File: src/rtl/constants_pkg.sv
// Shared constants and types for the memory port arbiter.
//   MEMORY_ADDRESS_BITS / MEMORY_DATA_BITS : RAM geometry
//   ArbState                               : arbiter FSM encoding
package constants_pkg;

    localparam int unsigned MEMORY_ADDRESS_BITS = 8;
    localparam int unsigned MEMORY_DATA_BITS    = 8;

    typedef enum logic [1:0] {
        ARB_IDLE  = 2'd0,
        ARB_ISSUE = 2'd1,
        ARB_WAIT  = 2'd2,
        ARB_RESP  = 2'd3
    } ArbState;

endpackage

File: src/rtl/rr_priority_picker.sv
// Combinational round-robin picker: scans req starting at index start and
// wrapping, first asserted index wins.
//   req      in  N   request vector
//   start    in  IW  index searched first
//   grant_c  out N   one-hot winner (0 when no request)
//   idx_c    out IW  winner index
//   any_c    out 1   at least one request present
module rr_priority_picker #(
    parameter int unsigned N  = 2,
    parameter int unsigned IW = $clog2(N)
) (
    input  logic [N-1:0]  req,
    input  logic [IW-1:0] start,
    output logic [N-1:0]  grant_c,
    output logic [IW-1:0] idx_c,
    output logic          any_c
);

    int unsigned pos;

    // Rotating first-one search.
    always_comb begin
        grant_c = '0;
        idx_c   = '0;
        any_c   = 1'b0;
        pos     = 0;
        for (int unsigned k = 0; k < N; k++) begin
            pos = (32'(start) + k) % N;
            if (!any_c && req[pos]) begin
                any_c   = 1'b1;
                grant_c = N'(1) << pos;
                idx_c   = IW'(pos);
            end
        end
    end

endmodule

File: src/rtl/mem_port_arbiter.sv
// Shares one synchronous RAM (1 read + 1 write port) between NUM_REQ
// requesters with round-robin arbitration and a bounded priority lock.
// One transaction in flight; RAM reads have one cycle of latency.
//   clk, reset_n                       clock, async active-low reset
//   req / req_we / req_lock            per-requester request, direction, lock
//   req_addr / req_wdata               packed per-requester address / data
//   gnt, rvalid                        one-hot accept / read-response pulses
//   rdata                              shared read data, held between rvalids
//   ram_rd_en/addr, ram_rd_data        RAM read port
//   ram_wr_en/addr/data                RAM write port
module mem_port_arbiter
    import constants_pkg::*;
#(
    parameter int unsigned NUM_REQ   = 2,
    parameter int unsigned ADDR_BITS = MEMORY_ADDRESS_BITS,
    parameter int unsigned DATA_BITS = MEMORY_DATA_BITS,
    parameter int unsigned MAX_LOCK  = 4
) (
    input  logic                           clk,
    input  logic                           reset_n,
    input  logic [NUM_REQ-1:0]             req,
    input  logic [NUM_REQ-1:0]             req_we,
    input  logic [NUM_REQ-1:0]             req_lock,
    input  logic [NUM_REQ*ADDR_BITS-1:0]   req_addr,
    input  logic [NUM_REQ*DATA_BITS-1:0]   req_wdata,
    output logic [NUM_REQ-1:0]             gnt,
    output logic [NUM_REQ-1:0]             rvalid,
    output logic [DATA_BITS-1:0]           rdata,
    output logic                           ram_rd_en,
    output logic [ADDR_BITS-1:0]           ram_rd_addr,
    input  logic [DATA_BITS-1:0]           ram_rd_data,
    output logic                           ram_wr_en,
    output logic [ADDR_BITS-1:0]           ram_wr_addr,
    output logic [DATA_BITS-1:0]           ram_wr_data
);

    localparam int unsigned IW = $clog2(NUM_REQ);
    localparam int unsigned CW = $clog2(MAX_LOCK + 1);

    ArbState                 state_q, state_d;
    logic [IW-1:0]           last_q, last_d;
    logic [CW-1:0]           cnt_q, cnt_d;
    logic                    keep_q, keep_d;
    logic                    we_q, we_d;
    logic [NUM_REQ-1:0]      gnt_q, gnt_d;
    logic [NUM_REQ-1:0]      rvalid_q, rvalid_d;
    logic [DATA_BITS-1:0]    rdata_q, rdata_d;
    logic                    rd_en_q, rd_en_d;
    logic [ADDR_BITS-1:0]    rd_addr_q, rd_addr_d;
    logic                    wr_en_q, wr_en_d;
    logic [ADDR_BITS-1:0]    wr_addr_q, wr_addr_d;
    logic [DATA_BITS-1:0]    wr_data_q, wr_data_d;

    logic                    keep_hit_c;
    logic [IW-1:0]           next_ptr_c;
    logic [IW-1:0]           start_c;
    logic                    lock_ok_c;
    logic [NUM_REQ-1:0]      pick_grant_c;
    logic [IW-1:0]           pick_idx_c;
    logic                    pick_any_c;
    int unsigned             sel_c;

    // Search start: the locked winner keeps priority while it still requests.
    assign keep_hit_c = keep_q && req[last_q];
    assign next_ptr_c = (last_q == IW'(NUM_REQ - 1)) ? '0 : last_q + IW'(1);
    assign start_c    = keep_hit_c ? last_q : next_ptr_c;
    assign sel_c      = 32'(pick_idx_c);

    // Lock is granted only while the run stays below MAX_LOCK grants.
    assign lock_ok_c  = req_lock[last_q] && ((32'(cnt_q) + 32'd1) < MAX_LOCK);

    rr_priority_picker #(
        .N  (NUM_REQ),
        .IW (IW)
    ) u_picker (
        .req     (req),
        .start   (start_c),
        .grant_c (pick_grant_c),
        .idx_c   (pick_idx_c),
        .any_c   (pick_any_c)
    );

    // State and registered outputs.
    always_ff @(posedge clk or negedge reset_n) begin
        if (!reset_n) begin
            state_q   <= ARB_IDLE;
            last_q    <= IW'(NUM_REQ - 1);
            cnt_q     <= '0;
            keep_q    <= 1'b0;
            we_q      <= 1'b0;
            gnt_q     <= '0;
            rvalid_q  <= '0;
            rdata_q   <= '0;
            rd_en_q   <= 1'b0;
            rd_addr_q <= '0;
            wr_en_q   <= 1'b0;
            wr_addr_q <= '0;
            wr_data_q <= '0;
        end else begin
            state_q   <= state_d;
            last_q    <= last_d;
            cnt_q     <= cnt_d;
            keep_q    <= keep_d;
            we_q      <= we_d;
            gnt_q     <= gnt_d;
            rvalid_q  <= rvalid_d;
            rdata_q   <= rdata_d;
            rd_en_q   <= rd_en_d;
            rd_addr_q <= rd_addr_d;
            wr_en_q   <= wr_en_d;
            wr_addr_q <= wr_addr_d;
            wr_data_q <= wr_data_d;
        end
    end

    // Next state; output values are computed one cycle ahead and registered.
    always_comb begin
        state_d   = state_q;
        last_d    = last_q;
        cnt_d     = cnt_q;
        keep_d    = keep_q;
        we_d      = we_q;
        gnt_d     = '0;
        rvalid_d  = '0;
        rdata_d   = rdata_q;
        rd_en_d   = 1'b0;
        rd_addr_d = '0;
        wr_en_d   = 1'b0;
        wr_addr_d = '0;
        wr_data_d = '0;

        unique case (state_q)
            ARB_IDLE: begin
                // A locked winner that stopped requesting forfeits its run.
                if (keep_q && !req[last_q]) begin
                    keep_d = 1'b0;
                    cnt_d  = '0;
                end
                if (pick_any_c) begin
                    state_d = ARB_ISSUE;
                    last_d  = pick_idx_c;
                    keep_d  = 1'b0;
                    we_d    = req_we[pick_idx_c];
                    gnt_d   = pick_grant_c;
                    if (req_we[pick_idx_c]) begin
                        wr_en_d   = 1'b1;
                        wr_addr_d = req_addr[sel_c*ADDR_BITS +: ADDR_BITS];
                        wr_data_d = req_wdata[sel_c*DATA_BITS +: DATA_BITS];
                    end else begin
                        rd_en_d   = 1'b1;
                        rd_addr_d = req_addr[sel_c*ADDR_BITS +: ADDR_BITS];
                    end
                end
            end
            ARB_ISSUE: begin
                if (lock_ok_c) begin
                    keep_d = 1'b1;
                    cnt_d  = cnt_q + CW'(1);
                end else begin
                    keep_d = 1'b0;
                    cnt_d  = '0;
                end
                state_d = we_q ? ARB_IDLE : ARB_WAIT;
            end
            ARB_WAIT: begin
                rvalid_d = NUM_REQ'(1) << last_q;
                rdata_d  = ram_rd_data;
                state_d  = ARB_RESP;
            end
            ARB_RESP: begin
                state_d = ARB_IDLE;
            end
            default: begin
                state_d = ARB_IDLE;
            end
        endcase
    end

    assign gnt         = gnt_q;
    assign rvalid      = rvalid_q;
    assign rdata       = rdata_q;
    assign ram_rd_en   = rd_en_q;
    assign ram_rd_addr = rd_addr_q;
    assign ram_wr_en   = wr_en_q;
    assign ram_wr_addr = wr_addr_q;
    assign ram_wr_data = wr_data_q;

endmodule

File: config.mk
export PLATFORM = ihp-sg13g2
export DESIGN_NAME = mem_port_arbiter
export DESIGN_NICKNAME = d
export VERILOG_FILES = /design/src/rtl/constants_pkg.sv /design/src/rtl/rr_priority_picker.sv /design/src/rtl/mem_port_arbiter.sv
export SDC_FILE = /design/constraint.sdc
export NUM_CORES = 1
export LEC_CHECK = 0
export BUFFER_PORTS_ARGS = -buffer_cell sg13g2_buf_2
export CAP_MARGIN = 15
export CELL_PAD_IN_SITES_DETAIL_PLACEMENT = 1
export CELL_PAD_IN_SITES_GLOBAL_PLACEMENT = 1
export CORE_AREA = 25 25 143 99
export CTS_CLUSTER_SIZE = 4
export DETAILED_ROUTE_END_ITERATION = 8
export DIE_AREA = 0 0 168 124
export HOLD_SLACK_MARGIN = 0.05
export PLACE_DENSITY = 0.9
export SETUP_SLACK_MARGIN = 0.02
export SKIP_LAST_GASP = 1
export SLEW_MARGIN = 20
export SYNTH_ARGS = -nofsm -noshare
export SYNTH_HDL_FRONTEND = slang
export SYNTH_HIERARCHICAL = 1
export SYNTH_SLANG_ARGS = --single-unit
File: constraint.sdc
create_clock -name clk -period 3.15 [get_ports clk]
set_input_delay 0.63 -clock clk [delete_from_list [all_inputs] [get_ports clk]]
set_output_delay 0.63 -clock clk [all_outputs]
set_load 0.05 [all_outputs]
# Yosys cells after proc, flatten, opt, wreduce, memory -nomap -nowiden
# Index checks and enable logic that the tools add are counted.
# op_classes
n_eq_ne	6
muxes	46
n_reduce_logical	11
n_lt_le_gt_ge	5
addsub	4
n_shift	5
# op_table
operator	n
$mux 8	9
$shiftx 16x5->8	2
$mux 1	25
$mux 2	7
$lt 1x2->1 const B	4
$pmux 2 s4	1
$mux 3	2
$pmux 3 s2	1
$reduce_and 2->1	3
$shl 1x1->2 const A	3
$add 3x1->4 const B	1
$eq 2x2->1 const B	2
$logic_and 1x1->1	4
$lt 4x3->1 const B	1
$ne 2x2->1 const B	2
$add 3x1->3 const B	1
$ne 3x3->1 const B	1
$add 1x1->1 const B	2
$eq 2x1->1 const B	1
$logic_not 1->1	2
$logic_not 2->1	1
$pmux 1 s2	1
$reduce_bool 2->1	1
# totals
ff_bits	46
out_inout_bits	38
word_cells	90
in_bits	48

# Longest topological paths before layout
# logic_depth
ltp_word	15
depth_mapped	9

# Hierarchy
# Netlist, hierarchy kept.
# by_module_without_submodules
mod	seq_area_each_um2	cells_per_inst	area_each_um2	instances
mem_port_arbiter	2204.5	144	3271.4	1
rr_priority_picker	0.0	6	49.0	1

# Worst setup path after synthesis
# Ideal clock, no wire load.
# synth_path
path_kind	input port to flip-flop
startpoint	input req[0]
endpoint	register rd_addr_q[0] (netlist: ram_rd_addr[0])
required_ns	3.031
stages	8
setup_slack_ns	1.469
setup_time_ns	0.119
n_path_buf	1
t_arrival_ns	1.563
cell_sequence	nand3_1 > nor2b_1 > nand2b_1 > and2_1 > buf_8 > mux2_1 > nor4_2 > and2_1
# synth_between
elab_chain_cells	15
word_cells_on_any_way	21
classes_between	add/sub: 1; shift: 1; mux: 16; reduce/logical: 3
# synth_rtl
item	line_no	source
start: declaration	mem_port_arbiter.sv:21	input logic [NUM_REQ-1:0] req,
$mux 1 (implied by the code) * (2 in series)	mem_port_arbiter.sv:64	assign keep_hit_c = keep_q && req[last_q];
$logic_and 1x1->1 *	mem_port_arbiter.sv:64	
$mux 1 *	mem_port_arbiter.sv:66	assign start_c = keep_hit_c ? last_q : next_ptr_c;
named net start_c	mem_port_arbiter.sv:56	logic [IW-1:0] start_c;
$mux 1 (implied by the code) (2 in series)	rr_priority_picker.sv:29	if (!any_c && req[pos]) begin
$mux 1	rr_priority_picker.sv:29	
$logic_not 1->1	rr_priority_picker.sv:29	
$logic_and 1x1->1	rr_priority_picker.sv:29	
$mux 1 *	rr_priority_picker.sv:29	
named net pick_idx_c	mem_port_arbiter.sv:59	logic [IW-1:0] pick_idx_c;
parallel branches: the longest is 2 deep, another holds $shiftx 16x5->8	--	
$mux 8 *	mem_port_arbiter.sv:145	if (req_we[pick_idx_c]) begin
$mux 8 *	mem_port_arbiter.sv:139	if (pick_any_c) begin
$mux 8 *	mem_port_arbiter.sv:132	unique case (state_q)
named net rd_addr_d[0]	mem_port_arbiter.sv:49	logic [ADDR_BITS-1:0] rd_addr_q, rd_addr_d;
end signal: assignment	mem_port_arbiter.sv:109	rd_addr_q <= rd_addr_d;
end: declaration	mem_port_arbiter.sv:49	
# Mark *: on every way through the listed nets, which the timed path passes. The select of a mux whose other input is x is not followed.
# A chain may end at the register's enable or synchronous reset.

# Worst setup path in the final report
# layout_path
startpoint	input req[0]
endpoint	register wr_data_q[3] (netlist: ram_wr_data[3])
# layout_between
elab_chain_cells	15
word_cells_on_any_way	21
classes_between	add/sub: 1; shift: 1; mux: 16; reduce/logical: 3
# layout_rtl
item	line_no	source
$mux 1 (implied by the code) * (2 in series)	mem_port_arbiter.sv:64	
$logic_and 1x1->1 *	mem_port_arbiter.sv:64	
$mux 1 *	mem_port_arbiter.sv:66	
named net start_c	mem_port_arbiter.sv:56	
$mux 1 (implied by the code) (2 in series)	rr_priority_picker.sv:29	
$mux 1	rr_priority_picker.sv:29	
$logic_not 1->1	rr_priority_picker.sv:29	
$logic_and 1x1->1	rr_priority_picker.sv:29	
$mux 1 *	rr_priority_picker.sv:29	
named net pick_idx_c	mem_port_arbiter.sv:59	
parallel branches: the longest is 2 deep, another holds $shiftx 16x5->8	--	
$mux 8 *	mem_port_arbiter.sv:145	
$mux 8 *	mem_port_arbiter.sv:139	
$mux 8 *	mem_port_arbiter.sv:132	
named net wr_data_d[3]	mem_port_arbiter.sv:52	logic [DATA_BITS-1:0] wr_data_q, wr_data_d;
end signal: assignment	mem_port_arbiter.sv:112	wr_data_q <= wr_data_d;
end: declaration	mem_port_arbiter.sv:52	
# Marks and branches as above.

==> metrics.csv <==
stage,metric,value,unit
worst_setup_path,crit start category,input pin,
logic_synthesis,top post-synthesis cells by count,"45 x dfrbpq_1, 19 x mux2_1, 17 x nor2b_1, 14 x nor2_1, 13 x a21oi_1",
sta,Worst slew margin,89.45,%
worst_setup_path,data arrival time of the critical path,1.83,ns
sta,max-slew violations,0,
detailed_routing,routed vias/inst,5.404,
logic_synthesis,Netlist cell types,18,
clock_tree,# clock sinks,45,
worst_setup_path,FF-to-FF path depth,10,
worst_setup_path,Worst path top cell family by delay,buffers and inverters,
worst_setup_path,Worst path slowest cell,buf_1,
grt,vias in the first global route,1590,
logic_synthesis,Most used DFF post-synth,dfrbpq_1,
die,Die X,168,um
logic_synthesis,"count leader, synth",dfrbpq_1,
grt,first-pass GRT wire length,11920,um
sta,Final setup viols,0,
layout,Nets,302,
worst_setup_path,cell count along the critical path,11,
worst_setup_path,Critical path buffers and inverters,4,
worst_setup_path,Worst R2R End,ram_wr_data[3]$_DFF_PN0_,
detailed_routing,WL/cell,31.75,um
sta,RSZ-0062 raised after global routing,no,
worst_setup_path,CP startpoint,req[0],
die,Starting Density,39.47,%
clock_tree,CTS HTree Levels,3,
place,I/O Buffers,85,
logic_synthesis,post-synthesis compound-gate area fraction,5.792,%
layout,antenna cells,0,
place,gpl congestion,0.5647,
logic_synthesis,"Seq/Total Area, Yosys",66.39,%
logic_synthesis,Synth top area share,66.39,%
logic_synthesis,"top cells by area, synth","dfrbpq_1 66%, mux2_1 10%, nor2b_1 4.6%",
logic_synthesis,synthesized area,0.003320,mm2
detailed_routing,residual DRC count,0,
detailed_routing,routed via count,1378,
worst_setup_path,worst endpoint required time,3.26,ns
power_and_ir_drop,maximum vdd drop,3759,uV
worst_setup_path,Most common cell on crit path,buf_1,
logic_synthesis,#FFs+latches synth,45,
sta,clk_skew,0.004022,ns
grt,pin count of the biggest net entering global routing,9,
layout,share of layout cells above drive strength 1,38.04,%
die,row cnt,19,
detailed_routing,total wire length,8095,um
detailed_routing,Iter 0 DRT Violations,50,
layout,final core occ,50.88,%
power_and_ir_drop,Leakage,258.8,nW
worst_setup_path,worst r2r src,last_q$_DFFE_PN1P_,
worst_setup_path,crit-path cells,"buf_2, nand3_1, nor2b_1, nand2b_1, and2_1, buf_1, buf_1, buf_1, nor2b_1, a21oi_1, nor2_1",
grt,GRT Overall Usage,5.355,%
clock_tree,"Clk Latency, worst-skew pair",0.23,ns
detailed_routing,Detail Route Antenna Nets,0,
sta,Final Cycle Share,54.58,%
sta,post-layout min period,1.719,ns
hold_path,Hold Path Class,reg2reg,
layout,Storage cell area,0.002205,mm2
sta,max-fanout violation count,0,
layout,"Area growth, synth to finish",28.91,%
detailed_routing,Initial DRT Pass Iterations,4,
hold_path,hold-critical path depth,1,
sta,Fmax,0.5816,GHz
logic_synthesis,post-synthesis mux area share,10.38,%
logic_synthesis,Syn Nets,198,
grt,grt total ovfl,0,
clock_tree,"Reg clk slew, reported paths",0.04,ns
clock_tree,hold buffers post-CTS,0,
clock_tree,setup bufs post-CTS,0,
clock_tree,TritonCTS Buffers,9,
logic_synthesis,Simple-Gate Fraction of Synth Area,14.64,%
die,Placeable Area,0.008412,mm2
worst_setup_path,crit path capture type,flop,
worst_setup_path,Crit Path Category,in2reg,
worst_setup_path,delay of the slowest critical-path stage,0.20,ns
logic_synthesis,cell taking the most area after synthesis,dfrbpq_1,
clock_tree,maximum buffer depth of the clock tree,2,
die,Die Height,124,um
power_and_ir_drop,PwrDens,415.1,mW/mm2
die,IO Count,86,
die,# Taps,0,
sta,post-route setup TNS,0,ns
sta,Slew @ Worst Pin,0.2645,ns
layout,Filler cells,562,
logic_synthesis,gate count of the mapped netlist,150,
clock_tree,CTS Root Cell,buf_4,
clock_tree,CTS-repair resized insts,0,
logic_synthesis,Avg Inst Size Synth,22.14,um2
clock_tree,TritonCTS clock tree,done,
sta,final hold violations,0,
job,maxcap violations,0,
logic_synthesis,largest family of logic cells by synthesized area,simple AND/OR/NAND/NOR gates,
place,dpl hpwl,6763,um
layout,area taken by multi-input logic gates,0.001023,mm2
grt,initial antenna violation count,0,
worst_setup_path,register-to-register setup slack,1.63,ns
logic_synthesis,XOR/XNOR Fraction of Synth Area,0,%
worst_setup_path,Critical Path Sink,ram_wr_data[3]$_DFF_PN0_,
die,total die area,0.02083,mm2
run_status,status,finished clean,
logic_synthesis,yosys warns,4,
worst_setup_path,worst-path maximum fanout,8,
-- final cells by class --
class	count	area share [%]
Multi-Input combinational cell	93	23.91
Clock buffer	9	3.052
Timing Repair Buffer	99	20.39
Sequential cell	45	51.50
Inverter	6	0.7630
Clock inverter	3	0.3815
-- cells by family after synthesis --
kind of cell / Yosys count
buffers and inverters: 12
and+or+nand+nor: 54
AOI/OAI and AO/OA: 20
DFF: 45
muxes: 19
-- routing by layer --
metal	track usage (%)	wire length [um]	vias to the layer above
Metal1	-	-	740
Metal2	12.04	4061	634
Metal3	9.612	4017	4
Metal4	0	15	0
Metal5	0	0	-
-- state kept, by name (all words and copies together) (netlist names), 2 cells and up --
register,cells
ram_rd_addr,8
ram_wr_addr,8
ram_wr_data,8
rdata,8
cnt_q,2
gnt,2
rvalid,2
state_q,2
-- power breakdown --
| part | internal [mW] | total (mW) | switching, mW |
|---|---|---|---|
| registers | 0.977 | 1.03 | 0.0542 |
| clock network | 0.108 | 0.229 | 0.121 |
| logic | 0.190 | 0.516 | 0.327 |
| total | 1.27 | 1.78 | 0.502 |
-- layout by cell type, fill, tap and decap left out --
cell type  synthesis  routed
nor3_2             1       1
dfrbpq_1          45      45
buf_4              0       9
buf_2              0      85
nand2_2            1       1
and2_1            12      12
nand3_1            1       1
nor3_1             1       1
nor4_2             1       1
inv_1              6       9
mux2_1            19      19
nand2b_1           5       5
a21o_1             3       3
nor2_1            14      14
o21ai_1            4       4
or2_1              1       1
buf_1              5      14
a21oi_1           13      13
nor2b_1           17      17
-- how the worst min path moves through the flow --
stage / to / start
final: state_q[1]$_DFFE_PN0P_ / we_q$_DFFE_PN0P_
after CTS: state_q[1]$_DFFE_PN0P_ / we_q$_DFFE_PN0P_
after global routing: rdata[3]$_DFFE_PN0P_ / rdata[3]$_DFFE_PN0P_
after detailed placement: state_q[1]$_DFFE_PN0P_ / we_q$_DFFE_PN0P_
after floorplan: state_q[1]$_DFFE_PN0P_ / we_q$_DFFE_PN0P_
after global placement: state_q[1]$_DFFE_PN0P_ / we_q$_DFFE_PN0P_
-- worst register-to-register path, delay by kind of cell (launching register included) --
| family | cells | stage delay (ns) |
|---|---|---|
| AND/OR/NAND/NOR | 6 | 0.51 |
| flip-flops | 1 | 0.26 |
| AO/OA/AOI/OAI | 1 | 0.08 |
| buffers and inverters | 3 | 0.57 |
-- per-stage QoR --
step / power [mW] / instances / hold slack [ns] / area, um2 / setup WS (ns)
2_1_floorplan: 1.391 / 150 / 0.2583 / 3320 / 1.469
6_report: 1.777 / 255 / 0.3051 / 4280 / 1.431
5_1_grt: 1.861 / 255 / 0.3345 / 4280 / 1.325
4_1_cts: 1.801 / 255 / 0.3126 / 4280 / 1.441
3_5_place_dp: 1.568 / 243 / 0.2992 / 4133 / 1.190
3_3_place_gp: 1.552 / 243 / 0.2822 / 4133 / 1.298
Note: power is estimated with default switching activity, not from simulation.
